--- config.mk ---
export PLATFORM = asap7
export DESIGN_NAME = sram_fifo_ctrl
export DESIGN_NICKNAME = d
export VERILOG_FILES = /design/src/rtl/sram_fifo_pkg.sv /design/src/rtl/sram_fifo_outbuf.sv /design/src/rtl/sram_fifo_ctrl.sv
export SDC_FILE = /design/constraint.sdc
export NUM_CORES = 1
export LEC_CHECK = 0
export BUFFER_PORTS_ARGS = -buffer_cell BUFx3_ASAP7_75t_R
export CAP_MARGIN = 20
export CORE_ASPECT_RATIO = 1.25
export CORE_MARGIN = 1
export CORE_UTILIZATION = 48
export CORNER = WC
export CTS_BUF_LIST = BUFx2_ASAP7_75t_R
export DETAILED_ROUTE_END_ITERATION = 8
export PLACE_DENSITY = 0.76
export SLEW_MARGIN = 5
export SYNTH_ARGS = -nofsm -noshare
export SYNTH_HDL_FRONTEND = slang
export SYNTH_SLANG_ARGS = --single-unit
--- constraint.sdc ---
# times in ps, capacitances in fF
create_clock -name clock -period 1380 [get_ports clock]
set_clock_uncertainty 15 [all_clocks]
set_input_delay 207 -clock clock [delete_from_list [all_inputs] [get_ports clock]]
set_output_delay 207 -clock clock [all_outputs]
set_load 5 [all_outputs]
--- src/rtl/sram_fifo_pkg.sv ---
// Shared constants and types for the SRAM-backed FIFO controller.
// Sizes match the 16x128 two-port macro.
package sram_fifo_pkg;
  localparam int WIDTH = 128;
  localparam int AW    = 4;
  localparam int DEPTH = 16;
  localparam int CW    = $clog2(DEPTH + 3);

  typedef logic [WIDTH-1:0] buf_entry_t;
endpackage

--- src/rtl/sram_fifo_outbuf.sv ---
// 2-entry output buffer with a bypass from the macro's Q.
// In: clock, reset_n, flush, rd_inflight, sram_q, deq_ready. Out: deq_valid, deq_data, buf_cnt.
module sram_fifo_outbuf
  import sram_fifo_pkg::*;
(
  input  logic             clock,
  input  logic             reset_n,
  input  logic             flush,
  input  logic             rd_inflight,
  input  logic [WIDTH-1:0] sram_q,
  input  logic             deq_ready,
  output logic             deq_valid,
  output logic [WIDTH-1:0] deq_data,
  output logic [1:0]       buf_cnt
);

  buf_entry_t mem [2];
  logic       head;
  logic       tail;
  logic       has_buf;
  logic       bypass;
  logic       push;
  logic       pop;

  assign has_buf   = (buf_cnt != 2'd0);
  assign deq_valid = has_buf | rd_inflight;
  assign deq_data  = has_buf ? mem[head] : sram_q;

  // Q goes straight out only when the buffer is empty and the consumer takes it.
  assign bypass = !has_buf & rd_inflight & deq_ready;
  assign push   = rd_inflight & !bypass;
  assign pop    = has_buf & deq_ready;

  always_ff @(posedge clock or negedge reset_n) begin
    if (!reset_n) begin
      mem[0]  <= '0;
      mem[1]  <= '0;
      head    <= 1'b0;
      tail    <= 1'b0;
      buf_cnt <= 2'd0;
    end else if (flush) begin
      head    <= 1'b0;
      tail    <= 1'b0;
      buf_cnt <= 2'd0;
    end else begin
      if (push) begin
        mem[tail] <= sram_q;
        tail      <= ~tail;
      end
      if (pop) head <= ~head;
      buf_cnt <= buf_cnt + {1'b0, push} - {1'b0, pop};
    end
  end

  a_no_overflow : assert property (
    @(posedge clock) disable iff (!reset_n)
    !(push && !flush && buf_cnt == 2'd2));

  a_q_defined : assert property (
    @(posedge clock) disable iff (!reset_n)
    (deq_valid && !has_buf) |-> rd_inflight);

endmodule

--- src/rtl/sram_fifo_ctrl.sv ---
// FIFO controller in front of a 16x128 two-port SRAM macro.
// Ports: enq/deq valid-ready, count, flush, and macro WEB/AA/D, REB/AB, Q.
module sram_fifo_ctrl
  import sram_fifo_pkg::*;
(
  input  logic             clock,
  input  logic             reset_n,
  input  logic             flush,
  input  logic             enq_valid,
  output logic             enq_ready,
  input  logic [WIDTH-1:0] enq_data,
  output logic             deq_valid,
  input  logic             deq_ready,
  output logic [WIDTH-1:0] deq_data,
  output logic [CW-1:0]    count,
  output logic             sram_web,
  output logic [AW-1:0]    sram_aa,
  output logic [WIDTH-1:0] sram_d,
  output logic             sram_reb,
  output logic [AW-1:0]    sram_ab,
  input  logic [WIDTH-1:0] sram_q
);

  localparam logic [AW:0] FULL = (AW + 1)'(DEPTH);

  logic [AW-1:0] wr_ptr;
  logic [AW-1:0] rd_ptr;
  logic [AW:0]   sram_cnt;
  logic          rd_inflight;
  logic [1:0]    buf_cnt;
  logic          enq_fire;
  logic          rd_issue;
  logic [2:0]    pend;

  // Not ready while held in reset, so WEB stays high then.
  assign enq_ready = reset_n & (sram_cnt < FULL);
  assign enq_fire  = enq_valid & enq_ready & !flush;

  // Never have more reads outstanding than the buffer can absorb.
  assign pend     = {1'b0, buf_cnt} + {2'b0, rd_inflight};
  assign rd_issue = (sram_cnt != '0) & (pend < 3'd2) & !flush;

  assign sram_web = !enq_fire;
  assign sram_aa  = wr_ptr;
  assign sram_d   = enq_data;
  assign sram_reb = !rd_issue;
  assign sram_ab  = rd_ptr;

  assign count = CW'(sram_cnt) + CW'(rd_inflight) + CW'(buf_cnt);

  always_ff @(posedge clock or negedge reset_n) begin
    if (!reset_n) begin
      wr_ptr      <= '0;
      rd_ptr      <= '0;
      sram_cnt    <= '0;
      rd_inflight <= 1'b0;
    end else if (flush) begin
      wr_ptr      <= '0;
      rd_ptr      <= '0;
      sram_cnt    <= '0;
      rd_inflight <= 1'b0;
    end else begin
      if (enq_fire) wr_ptr <= wr_ptr + AW'(1);
      if (rd_issue) rd_ptr <= rd_ptr + AW'(1);
      rd_inflight <= rd_issue;
      unique case (1'b1)
        enq_fire && !rd_issue: sram_cnt <= sram_cnt + (AW + 1)'(1);
        rd_issue && !enq_fire: sram_cnt <= sram_cnt - (AW + 1)'(1);
        default: ;
      endcase
    end
  end

  sram_fifo_outbuf u_outbuf (
    .clock       (clock),
    .reset_n     (reset_n),
    .flush       (flush),
    .rd_inflight (rd_inflight),
    .sram_q      (sram_q),
    .deq_ready   (deq_ready),
    .deq_valid   (deq_valid),
    .deq_data    (deq_data),
    .buf_cnt     (buf_cnt)
  );

endmodule
**After elaboration in Yosys (flattened, before gate mapping)**

Cells that the tools add are included.

- Register bits after elaboration: 274
- Input port bits: 261
- Output and inout bits: 273
- Word-level logic and storage cells: 73

- Add/subtract/negate cells: 9
- Order comparisons: 5
- Multiplexer cells: 19
- Bitwise operators: 15
- Reductions and logical operators: 16

Operators with widths:

| cell | number |
|---|---|
| $mux 128 | 5 |
| $bwmux 256 | 1 |
| $demux 128 s1 | 1 |
| $mux 4 | 4 |
| $pmux 5 s2 | 1 |
| $reduce_bool 2->1 | 5 |
| $and 1x1->1 | 9 |
| $add 4x1->4 const B | 2 |
| $add 5x1->5 | 1 |
| $add 5x1->5 const B | 1 |
| $add 5x2->5 | 1 |
| $logic_not 1->1 | 5 |
| $lt 5x5->1 const B | 1 |
| $mux 1 | 5 |
| $mux 5 | 1 |
| $reduce_bool 5->1 | 1 |
| $sub 5x1->5 const B | 1 |
| $ge 2x2->1 const B | 2 |
| $not 1->2 | 2 |
| $add 2x1->3 | 1 |
| $logic_and 1x1->1 | 3 |
| $lt 3x2->1 const B | 1 |
| $not 1->1 | 3 |
| $reduce_bool 3->1 | 1 |
| 6 further kinds | 6 |

**Depth between registers and ports, before layout**

Gate-level depths: netlist (run 1).

- Depth after elaboration: 9
- Gate-level depth with buffers: 12
- Depth with buffers taken out: 9

**Cells and area by module**

Synthesis (run 1) repeated with hierarchy kept, for this count alone.

- Cell total of the unflattened synthesis: 1,658
- Area total of the unflattened synthesis: 230.393 µm²

Modules (own cells, without submodules):

| module | instances | cells an instance | area each (µm²) | seq. area each (µm²) |
|---|---|---|---|---|
| sram_fifo_outbuf | 1 | 1,427 | 206.380 | 98.561 |
| sram_fifo_ctrl | 1 | 231 | 24.013 | 5.307 |

**Least setup slack after synthesis (run 1)**

OpenSTA, ideal clock, no wires.

- Path kind: in2reg
- Start point: input flush
- End point: register sram_cnt[3]
- Library setup time: 38.5 ps
- Data arrival time: 592.8 ps
- Data required time: 1,326.5 ps
- Setup slack: 733.7 ps
- Cell stages on the path: 9
- Path buffers: 2
- Cell sequence: OR4x1 > BUFx6f > BUFx12f > NOR2x1 > FAx1 > FAx1 > NOR2x1 > OR4x2 > NAND3x1

- Cells in the longest elaborated chain, start to end: 6
- Elaborated cells on any way between the ends: 10
- Those cells by class: mux (2); bitwise (2); reduce/logical (6)

RTL lines:

| item | RTL line | RTL |
|---|---|---|
| start: declaration | sram_fifo_ctrl.sv:8 | `input logic flush,` |
| $logic_not 1->1 (*) | sram_fifo_ctrl.sv:41 | `assign rd_issue = (sram_cnt != '0) & (pend < 3'd2) & !flush;` |
| $and 1x1->1 (*) | sram_fifo_ctrl.sv:41 |  |
| $logic_not 1->1 (*) | n/a |  |
| named net sram_reb | sram_fifo_ctrl.sv:19 | `output logic sram_reb,` |
| $logic_and 1x1->1 (*) | sram_fifo_ctrl.sv:67 | `enq_fire && !rd_issue: sram_cnt <= sram_cnt + (AW + 1)'(1);` |
| $pmux 5 s2 | sram_fifo_ctrl.sv:66 | `unique case (1'b1)` |
| $mux 5 | sram_fifo_ctrl.sv:57 | `end else if (flush) begin` |
| end signal: assignment | sram_fifo_ctrl.sv:67 |  |
| end signal: assignment | sram_fifo_ctrl.sv:68 | `rd_issue && !enq_fire: sram_cnt <= sram_cnt - (AW + 1)'(1);` |
| end: declaration | sram_fifo_ctrl.sv:28 | `logic [AW:0] sram_cnt;` |

Mark *: on every way through the listed nets, which the timed path passes. The rest lies on a longest branch.
A chain may end at the register's enable or synchronous reset.

**Worst setup path after layout (run 1)**

- Start point: register u_outbuf.buf_cnt[0]
- End point: output deq_data[2]

- Cells in the longest elaborated chain, start to end: 2

RTL lines:

| item | RTL line | RTL |
|---|---|---|
| start: declaration | sram_fifo_outbuf.sv:14 | `output logic [1:0] buf_cnt` |
| start signal: assignment | sram_fifo_outbuf.sv:51 | `buf_cnt <= buf_cnt + {1'b0, push} - {1'b0, pop};` |
| $reduce_bool 2->1 | sram_fifo_outbuf.sv:25 | `assign has_buf = (buf_cnt != 2'd0);` |
| $mux 128 | sram_fifo_outbuf.sv:27 | `assign deq_data = has_buf ? mem[head] : sram_q;` |
| end: declaration | sram_fifo_ctrl.sv:14 | `output logic [WIDTH-1:0] deq_data,` |

Every way passes these cells.

==> metrics.txt, run 1 <==
Die Width=21.40 um; Die ar.=561.9 um^2; DR vias=16160; critical path depth=4; core box area=464.5 um^2; CP Max Fanout=67; R2R depth=6; Internal Power=0.5485 mW; cells after synthesis=1664; Yosys Warn Count=1; Clock Latency Late Sink=146 ps; Std-Cell Rows=89; Sw Pwr=0.3316 mW; CP Class=flip-flop to output pin; M2 wire length=1.651 mm; grt ovf=0; post_cts resized=0; Clk pin slew, worst setup/hold paths=40 ps; Post-Syn Area=225.9 um^2; Worst setup SP type=flip-flop; Initial Util=48.63%; Final setup viols=0; IO Port Bufs=277; WP buf/inv=2; cts hold-fix bufs=0; share of layout cells above drive strength 1=38.33%; Crit path arrival time=707 ps; M3 WL=2.362 mm; sw frac=37.57%; clock power share=11.5%; antenna viol nets, final=0; RSZ-0062 raised after global routing=false; Clock Path Buffers=3; maxcap violations=0; drt drc=0; CTS tree=built; critical path's slowest cell=DFFASRHQNx1; Die Y=26.25 um; global-route wire length before repair=7.712 mm; Power Dens Cells=3488 mW/mm^2; via/cell ratio=7.245; CP max stage delay=146 ps; main area contributors after synthesis=DFFASRHQNx1 (46%), NAND2x1 (10%), AO21x1 (10%); top routing layer in use=M6; Syn-to-layout area delta=12.00%; First-pass DRT Iterations=4; setup TNS=0 ps; TritonCTS Buffers=47; HP Class=input port to async pin; Critical Path RT=1158 ps; Worst slew margin=7.180%; Worst-Margin Slew=297.0 ps; synthesized area per cell=0.1358 um^2; CP delay by family, top=buffers and inverters; nets=2294; cells along the critical path=AND2x4, BUFx5, AO21x1, BUFx3; r2r setup slk=529 ps; Synth area leader=DFFASRHQNx1; Synth cell types=35; initial drt markers=412; min Tclk post-route=929.0 ps; n_diodes=0; VDD IR max=0.0008060 V; largest net degree at the start of global routing=131; Final Cycle Share=67.32%; #FFs+latches synth=274; achievable clock frequency=1076 MHz; final hold violations=0; vias in the first global route=15000; Slew Viols, Final=0; post-synth top area share=45.98%; status=completed; DPL Wire Length=3.171 mm; per-cell routed wire length=2.187 um; Seq/Total Area, Yosys=45.98%; Gate power share=49.0%; static leakage=2550 nW; gr usage total=10.25%; Tot Pwr=0.8826 mW; htree depth=2; Flop pwr share=39.5%; origin of the critical flop-to-flop path=u_outbuf.buf_cnt[0]$_DFF_PN0_; total clock sinks=274; Routed M4 length=617 um; dominant synthesized flop cell=DFFASRHQNx1; Placer Congestion=0.5509; Synth async-reset ratio=100.0%; Post CTS Setup Buffer Count=0; total wire length=4.879 mm; Worst Setup End Kind=output pin; io pins=534; Clock Tree Root=BUFx2; reg2reg end=u_outbuf.mem[199]$_DFFE_PN0P_
metal layers:
layer | global-route usage (%) | vias up
M1 | - | 5750
M3 | 20.34 | 1215
M5 | 3.477 | 24
M7 | 0 | -
M6 | 0.2692 | 0
M2 | 23.49 | 8803
M4 | 2.971 | 372
final cells by class:
class                           count  area [um^2]
Sequential cell                   274        103.9
Inverter                          154        6.751
Clock buffer                       68        4.957
Tap cell                          178        5.190
Tie cell                          274        11.98
Multi-Input combinational cell    980        93.31
Fill cell                        2458        211.5
Clock inverter                      5       0.2916
Timing Repair Buffer              298        26.65
synth_stat cells, types with 6 or more instances:
cell and count:
BUFx6f 7, AO21x1 257, NAND2x1 268, AND2x2 134, BUFx3 12, INVx1 153, OA211x2 129, OA21x2 133
DFFASRHQNx1 274, XNOR2x2 6, OR3x1 7, AND3x1 6, BUFx2 222, BUFx12f 14
power groups by stage:
| stage | Combinational, mW | Sequential [mW] | Clock [mW] |
|---|---|---|---|
| finish | 0.433 | 0.348 | 0.102 |
| global route | 0.452 | 0.353 | 0.111 |
| CTS | 0.433 | 0.348 | 0.103 |
| detailed placement | 0.431 | 0.354 | 0 |
| global placement | 0.426 | 0.352 | 0 |
| floorplan | 0.367 | 0.346 | 0 |
cell families after synthesis:
kind of cell    synth area share [%]
flops                          45.98
buf+inv                        12.70
compound gates                 23.07
simple gates                   17.23
xor+xnor                      0.6454
other cells                  0.01936
fa+ha+maj                     0.3614
worst register-to-register path, delay by kind of cell, from the launching register on:
kind | cells | stage delay [ps]
and+or+nand+nor | 2 | 236
AOI/OAI and AO/OA | 2 | 200
DFF | 1 | 146
buffers and inverters | 2 | 220
state kept, by name, indices dropped and copies added (netlist names):
signal	count
rd_inflight	1
sram_aa	4
sram_cnt	5
u_outbuf.head	1
u_outbuf.tail	1
u_outbuf.mem	256
u_outbuf.buf_cnt	2
sram_ab	4
cell usage in the layout, fill, tap and decap left out, drive strengths merged:
cell,netlist,final
AND2,135,135
AND3,7,7
AND4,3,3
AND5,1,1
AO21,259,259
AO32,3,3
AOI21,1,1
BUF,255,366
DFFASRHQN,274,274
FA,4,4
INV,154,159
NAND2,268,268
NAND3,2,2
NOR2,5,5
NOR3,1,1
OA21,133,133
OA211,129,129
OAI21,3,3
OR2,5,5
OR3,7,7
OR4,4,4
OR5,1,1
TIEHI,1,274
XNOR2,7,7
XOR2,2,2
stage by stage:
stage	hold WS, ps	std cells	worst slack, ps	cell area (um^2)	utilization [%]
after floorplan	83.85	1937	733.7	237.8	-
after global placement	86.07	2158	574.6	247.8	53.33
after detailed placement	86.23	2158	566.5	247.8	53.33
after CTS	19.73	2231	447.8	253.0	54.46
after global routing	5.519	2231	401.2	253.0	54.46
final	30.77	2231	451.0	253.0	54.46
how the worst max path moves through the flow:
stage                                  startpoint  slack [ps]                            end
finish              u_outbuf.buf_cnt[0]$_DFF_PN0_         451                    deq_data[2]
global placement    u_outbuf.buf_cnt[0]$_DFF_PN0_         575  u_outbuf.mem[192]$_DFFE_PN0P_
global route        u_outbuf.buf_cnt[0]$_DFF_PN0_         401                    deq_data[2]
detailed placement  u_outbuf.buf_cnt[0]$_DFF_PN0_         567  u_outbuf.mem[192]$_DFFE_PN0P_
CTS                 u_outbuf.buf_cnt[0]$_DFF_PN0_         448                    deq_data[2]
floorplan                                   flush         734        sram_cnt[3]$_DFFE_PN0P_
Power figures use the tool's default switching activity.
==> run 2, diff against run 1 <==
- clock period: 1380 -> 950 ps (I/O delays scaled with it)
==> metrics.txt, run 2 (synthesized netlist as in run 1, its figures left out) <==
Post CTS Setup Buffer Count=0 (unchanged); Worst setup SP type=flip-flop; Clock Tree Root=BUFx2; status=completed; DR vias=17280 (+6.9%); most frequent cells in the layout=BUFx2 (324), BUFx3 (279), DFFASRHQNx1 (274), TIEHIx1 (274), NAND2x1 (268); Final setup viols=0 (unchanged); M2 wire length=1.731 mm (+4.8%); htree depth=2 (unchanged); achievable clock frequency=1191 MHz; Gate power share=49.4% (+0.4 points); post_cts resized=0 (unchanged); final hold violations=0 (unchanged); Internal Power=0.8097 mW (+48%); share of layout cells above drive strength 1=45.00% (+6.7 points); VDD IR max=0.001168 V (+45%); final cell count without fillers=2480 (+11%); clock power share=11.8% (+0.3 points); hold path depth=3; maxcap violations=0 (unchanged); commonest non-fill, non-tap cell in the layout=BUFx2; TritonCTS Buffers=48 (+2.1%); critical path's slowest cell=DFFASRHQNx1; vias in the first global route=15730 (+4.9%); Die Y=26.25 um (unchanged); Crit path arrival time=682 ps (-25 ps); Sw Pwr=0.4909 mW (+48%); grt ovf=0 (unchanged); Fill cells=2207 (-10%); Reg with most FFs=u_outbuf.mem; gr usage total=10.71% (+0.46 points); Die ar.=561.9 um^2 (unchanged); Tot Pwr=1.303 mW (+48%); CP Max Fanout=66 (-1.5%); M3 WL=2.587 mm (+9.5%); Std-Cell Rows=89 (unchanged); core box area=464.5 um^2 (unchanged); cells along the critical path=AND2x4, BUFx5, AO21x1, BUFx3; Clk pin slew, worst setup/hold paths=38 ps (about the same); Critical Path RT=793 ps (-365 ps); n_diodes=0 (unchanged); CP max stage delay=145 ps (about the same); nets=2541 (+11%); number of flip-flops in the largest register=256 (unchanged); crit path launch=u_outbuf.buf_cnt[0]$_DFF_PN0_; hold path startpoint=sram_q[125]; cell count after placement=2163 (+0.23%); via/cell ratio=6.966 (-3.9%); Clock Path Buffers=3 (unchanged); Worst slew margin=15.03% (+7.9 points); HP Class=input port to flip-flop; DPL Wire Length=3.221 mm (+1.6%); antenna viol nets, final=0 (unchanged); sw frac=37.66% (+0.091 points); Final Cycle Share=88.35%; origin of the critical flop-to-flop path=u_outbuf.buf_cnt[0]$_DFF_PN0_; min Tclk post-route=839.4 ps; First-pass DRT Iterations=4 (unchanged); Power Dens Cells=4806 mW/mm^2 (+38%); Clock Latency Late Sink=158 ps (+12 ps); biggest regs=u_outbuf.mem x256, sram_cnt x5; dpl cell area=248.1 um^2 (+0.15%); Worst Setup End Kind=output pin; Placer Congestion=0.5655 (+2.7%); Flop pwr share=38.8% (-0.7 points); per-cell routed wire length=2.113 um (-3.4%); setup TNS=0 ps (unchanged); Slew Viols, Final=0 (unchanged); IO Port Bufs=277 (unchanged); static leakage=2791 nW (+9.5%); initial drt markers=371 (-10%); final non-filler cell area=271.2 um^2 (+7.2%); RSZ-0062 raised after global routing=false; Syn-to-layout area delta=20.06%; io pins=534 (unchanged); Initial Util=48.63% (unchanged); CP Class=flip-flop to output pin; total wire length=5.240 mm (+7.4%); global-route wire length before repair=8.018 mm (+4.0%); Routed M4 length=644 um (+4.4%); total clock sinks=274 (unchanged); drt drc=0 (unchanged); R2R depth=5 (-1); Die Width=21.40 um (unchanged); largest net degree at the start of global routing=83 (-37%); Worst-Margin Slew=271.9 ps (-25.13 ps); CTS tree=built; worst hold slack=26.06 ps (-4.704 ps)
[run 2: cell types whose count changed in the layout (fill, tap and decap cells not counted)]
cell	delta
BUFx6f	-1
BUFx5	+3
INVx2	-3
BUFx3	-3
BUFx2	+252
INVx3	+1
[run 2: per-layer routing]
layer / track usage, % / part of all wire, % / up-vias
M1: - / - / 6247
M2: 23.95 / 33 / 9340
M3: 21.52 / 49 / 1287
M4: 3.193 / 12 / 376
M5: 3.838 / 5.1 / 26
M6: 0.2692 / 0.21 / 0
M7: 0 / 0 / -
[run 2: power groups by stage]
stage	sequential (mW)	clock (mW)	combinational, mW
2_1_floorplan	0.502	0	0.532
3_3_place_gp	0.510	0	0.619
3_5_place_dp	0.513	0	0.624
4_1_cts	0.505	0.156	0.636
5_1_grt	0.512	0.167	0.672
6_report	0.506	0.153	0.644
[run 2: worst max-delay path, delay by kind of cell (launching register included)]
family / cells / cell delay, ps
buffers and inverters: 2 / 178
flip-flops: 1 / 145
AND/OR/NAND/NOR: 1 / 121
AO/OA/AOI/OAI: 1 / 60
[run 2: timing repair]
item | in CTS | in global routing
hold buffers | 132 | 109
hold endpoints to repair | 145 | 109
endpoints found under the setup margin | 0 | 0
[run 2: final timing paths]
check	slack (ps)	end
setup reg to reg	238	u_outbuf.mem[189]$_DFFE_PN0P_
hold / removal	26	u_outbuf.mem[253]$_DFFE_PN0P_
min in group asynchronous	42	u_outbuf.mem[192]$_DFFE_PN0P_
hold reg to reg	86	u_outbuf.mem[28]$_DFFE_PN0P_
max in group asynchronous	612	u_outbuf.mem[12]$_DFFE_PN0P_
setup / recovery	111	deq_data[30]
[run 2: final cells by class]
type	instances	area (um^2)	share of cell area, %
flip-flops and latches	274	103.9	38.30
multi-input cells	980	93.31	34.40
repair buffers	544	44.60	16.44
tie cells	274	11.98	4.419
inverters	154	6.751	2.489
clock buffers	73	5.322	1.962
well taps	178	5.190	1.914
clock inverters	3	0.1895	0.06988
[run 2: stage by stage]
step                      util [%]  setup slack [ps]
after floorplan                  -             333.0
after global placement       53.41             260.5
after detailed placement     53.41             246.4
after CTS                    56.67             96.55
after global routing         58.38             59.85
final                        58.38             110.6
==> run 3, diff against run 2 <==
- ABC_AREA: not set -> 1
==> metrics.txt, run 3 <==
Die Y=26.08 um (-0.66%); origin of the critical flop-to-flop path=u_outbuf.buf_cnt[1]$_DFF_PN0_; Placer Congestion=0.5635 (-0.35%); drt drc=0 (unchanged); CP Class=flip-flop to output pin; Initial Util=48.75% (+0.12 points); Clock Latency Late Sink=151 ps (-6 ps); Tot Pwr=1.376 mW (+5.6%); HP Class=input port to async pin; global-route wire length before repair=7.767 mm (-3.1%); total wire length=4.902 mm (-6.5%); Std-Cell Rows=88 (-1.1%); Worst Setup End Kind=output pin; DR vias=16050 (-7.1%); most used standard cell by instance count after synthesis=NOR2x1; worst hold slack=23.63 ps (-2.435 ps); htree depth=2 (unchanged); M2 wire length=1.674 mm (-3.3%); Synth area leader=DFFASRHQNx1; CP delay by family, top=buffers and inverters; largest net degree at the start of global routing=83 (unchanged); static leakage=2277 nW (-18%); main area contributors after synthesis=DFFASRHQNx1 (47%), NOR2x1 (15%), AO21x1 (10%); r2r setup slk=289 ps (+50 ps); number of flip-flops in the largest register=256 (unchanged); reg2reg end=u_outbuf.mem[109]$_DFFE_PN0P_; min Tclk post-route=829.7 ps (-9.632 ps); antenna viol nets, final=0 (unchanged); io pins=534 (unchanged); grt ovf=0 (unchanged); vias in the first global route=15060 (-4.3%); Critical Path RT=793 ps (about the same); Synth cell types=33 (-5.7%); share of layout cells above drive strength 1=32.08% (-13 points); maxcap violations=0 (unchanged); Crit path arrival time=672 ps (-10 ps); Final Cycle Share=87.34% (-1.0 points); final core utilization=57.73% (-0.66 points); Routed M4 length=553 um (-14%); commonest non-fill, non-tap cell in the layout=NOR2x1; Fill cells=2239 (+1.4%); achievable clock frequency=1205 MHz (+1.2%); Worst slew margin=17.38% (+2.3 points); CTS tree=built; Die ar.=554.6 um^2 (-1.3%); Clock Path Buffers=3 (unchanged); Yosys Warn Count=1 (unchanged); Synth async-reset ratio=100.0% (unchanged); Syn-to-layout area delta=18.41%; DPL Wire Length=3.259 mm (+1.2%); setup TNS=0 ps (unchanged); per-cell routed wire length=2.177 um (+3.0%); Post-synth top cells=NOR2x1 (393), DFFASRHQNx1 (274), AO21x1 (266); cells along the critical path=AND2x2, INVx6, BUFx6f, OAI21x1, OA22x2, BUFx3; Worst setup SP type=flip-flop; RSZ-0062 raised after global routing=false; via/cell ratio=7.127 (+2.3%); critical path's slowest cell=DFFASRHQNx1; status=completed; gr usage total=10.50% (-0.22 points); R2R depth=6 (+1); TritonCTS Buffers=47 (-2.1%); Clk pin slew, worst setup/hold paths=39 ps (about the same); core box area=456.8 um^2 (-1.7%); total clock sinks=274 (unchanged); synthesized area per cell=0.1451 um^2 (+6.9%); WP buf/inv=3 (+1); n_diodes=0 (unchanged); cells after synthesis=1535 (-7.8%); M3 WL=2.383 mm (-7.9%); biggest regs=u_outbuf.mem x256, sram_cnt x5; final hold violations=0 (unchanged); Worst-Margin Slew=264.4 ps (-7.490 ps); Final setup viols=0 (unchanged); Post-Syn Area=222.7 um^2 (-1.4%); post-synth top area share=46.64% (+0.67 points); First-pass DRT Iterations=4 (unchanged); initial drt markers=280 (-25%); nets=2315 (-8.9%); VDD IR max=0.001200 V (+2.7%); Power Dens Cells=5218 mW/mm^2 (+8.6%); CP Max Fanout=66 (unchanged); CP max stage delay=122 ps (-24 ps); Clock Tree Root=BUFx2; Seq/Total Area, Yosys=46.64% (+0.67 points); Slew Viols, Final=0 (unchanged); dominant synthesized flop cell=DFFASRHQNx1; Die Width=21.26 um (-0.65%); most frequent cells in the layout=NOR2x1 (393), BUFx3 (277), DFFASRHQNx1 (274), TIEHIx1 (274), AO21x1 (266); #FFs+latches synth=274 (unchanged); IO Port Bufs=277 (unchanged); Reg with most FFs=u_outbuf.mem
## run 3: cell types whose count changed after synthesis, moves of 9 or more
cell     previous run  this run
AND2x2            134         6
INVx1             153        28
NAND2x1           268        14
NOR2x1              5       393
OA22x2              0       128
BUFx12f            14         0
AO21x1            257       266
BUFx3              12        31
OA21x2            133         1
BUFx2             222       213
OAI21x1             3       134
OA211x2           129         1
## run 3: cell families after synthesis
logic type	after synthesis	share of synthesized area, %
and+or+nand+nor	437	17.34
xor gates and xnor gates	5	0.3601
adders and majority gates	4	0.3667
buffers and inverters	278	8.996
AOI/OAI and AO/OA	536	26.27
DFF	274	46.64
other	1	0.01964
## run 3: layout make-up
type	instances	area, um^2	area share (%)
inverter	32	1.633	0.6193
tie	274	11.98	4.545
sequential	274	103.9	39.39
timing repair buffer	439	37.05	14.05
multi-input combinational	982	98.74	37.45
clock buffer	62	4.520	1.714
tap	176	5.132	1.946
clock inverter	13	0.7582	0.2875
## run 3: worst max path at each step
stage                               to                     startpoint  depth (start not counted)
final                     deq_data[76]  u_outbuf.buf_cnt[1]$_DFF_PN0_                          6
after CTS                 deq_data[44]  u_outbuf.buf_cnt[1]$_DFF_PN0_                          6
after global placement    deq_data[24]  u_outbuf.buf_cnt[1]$_DFF_PN0_                          6
after detailed placement  deq_data[24]  u_outbuf.buf_cnt[1]$_DFF_PN0_                          6
after floorplan               count[4]          rd_inflight$_DFF_PN0_                          7
after global routing      deq_data[27]  u_outbuf.buf_cnt[1]$_DFF_PN0_                          6
## run 3: worst reg2reg max path: cells and delay by family, from the launching register on
family / cells / stage delay, ps
AND/OR/NAND/NOR: 2 / 117
flip-flops: 1 / 122
buffers and inverters: 2 / 223
AO/OA/AOI/OAI: 2 / 171
## run 3: repair_timing
action / in CTS / in global routing
setup buffers: 0 / 0
endpoints found under the hold margin: 309 / 2
resized for setup: 0 / 0
hold buffers: 131 / 1
## run 3: routing by layer
layer / GRT usage, % / vias to the layer above / share of wire, %
M1: - / 5788 / -
M2: 23.45 / 8748 / 34
M3: 21.28 / 1103 / 49
M4: 3.076 / 395 / 11
M5: 3.661 / 16 / 5.8
M6: 0.2467 / 0 / 0.18
M7: 0 / - / 0
## run 3: per-stage QoR
step / setup WS [ps] / cell area [um^2] / cells
5_1_grt: 76.15 / 263.7 / 2252
3_5_place_dp: 284.1 / 248.8 / 2045
6_report: 120.3 / 263.7 / 2252
2_1_floorplan: 404.3 / 234.6 / 1808
4_1_cts: 110.0 / 263.6 / 2251
3_3_place_gp: 290.5 / 248.8 / 2045
## run 3: where the power goes
part	leakage [nW]	internal, mW	switching [mW]
Clock	67.7	0.0530	0.0938
Combinational	1540	0.325	0.330
Sequential	674	0.457	0.115
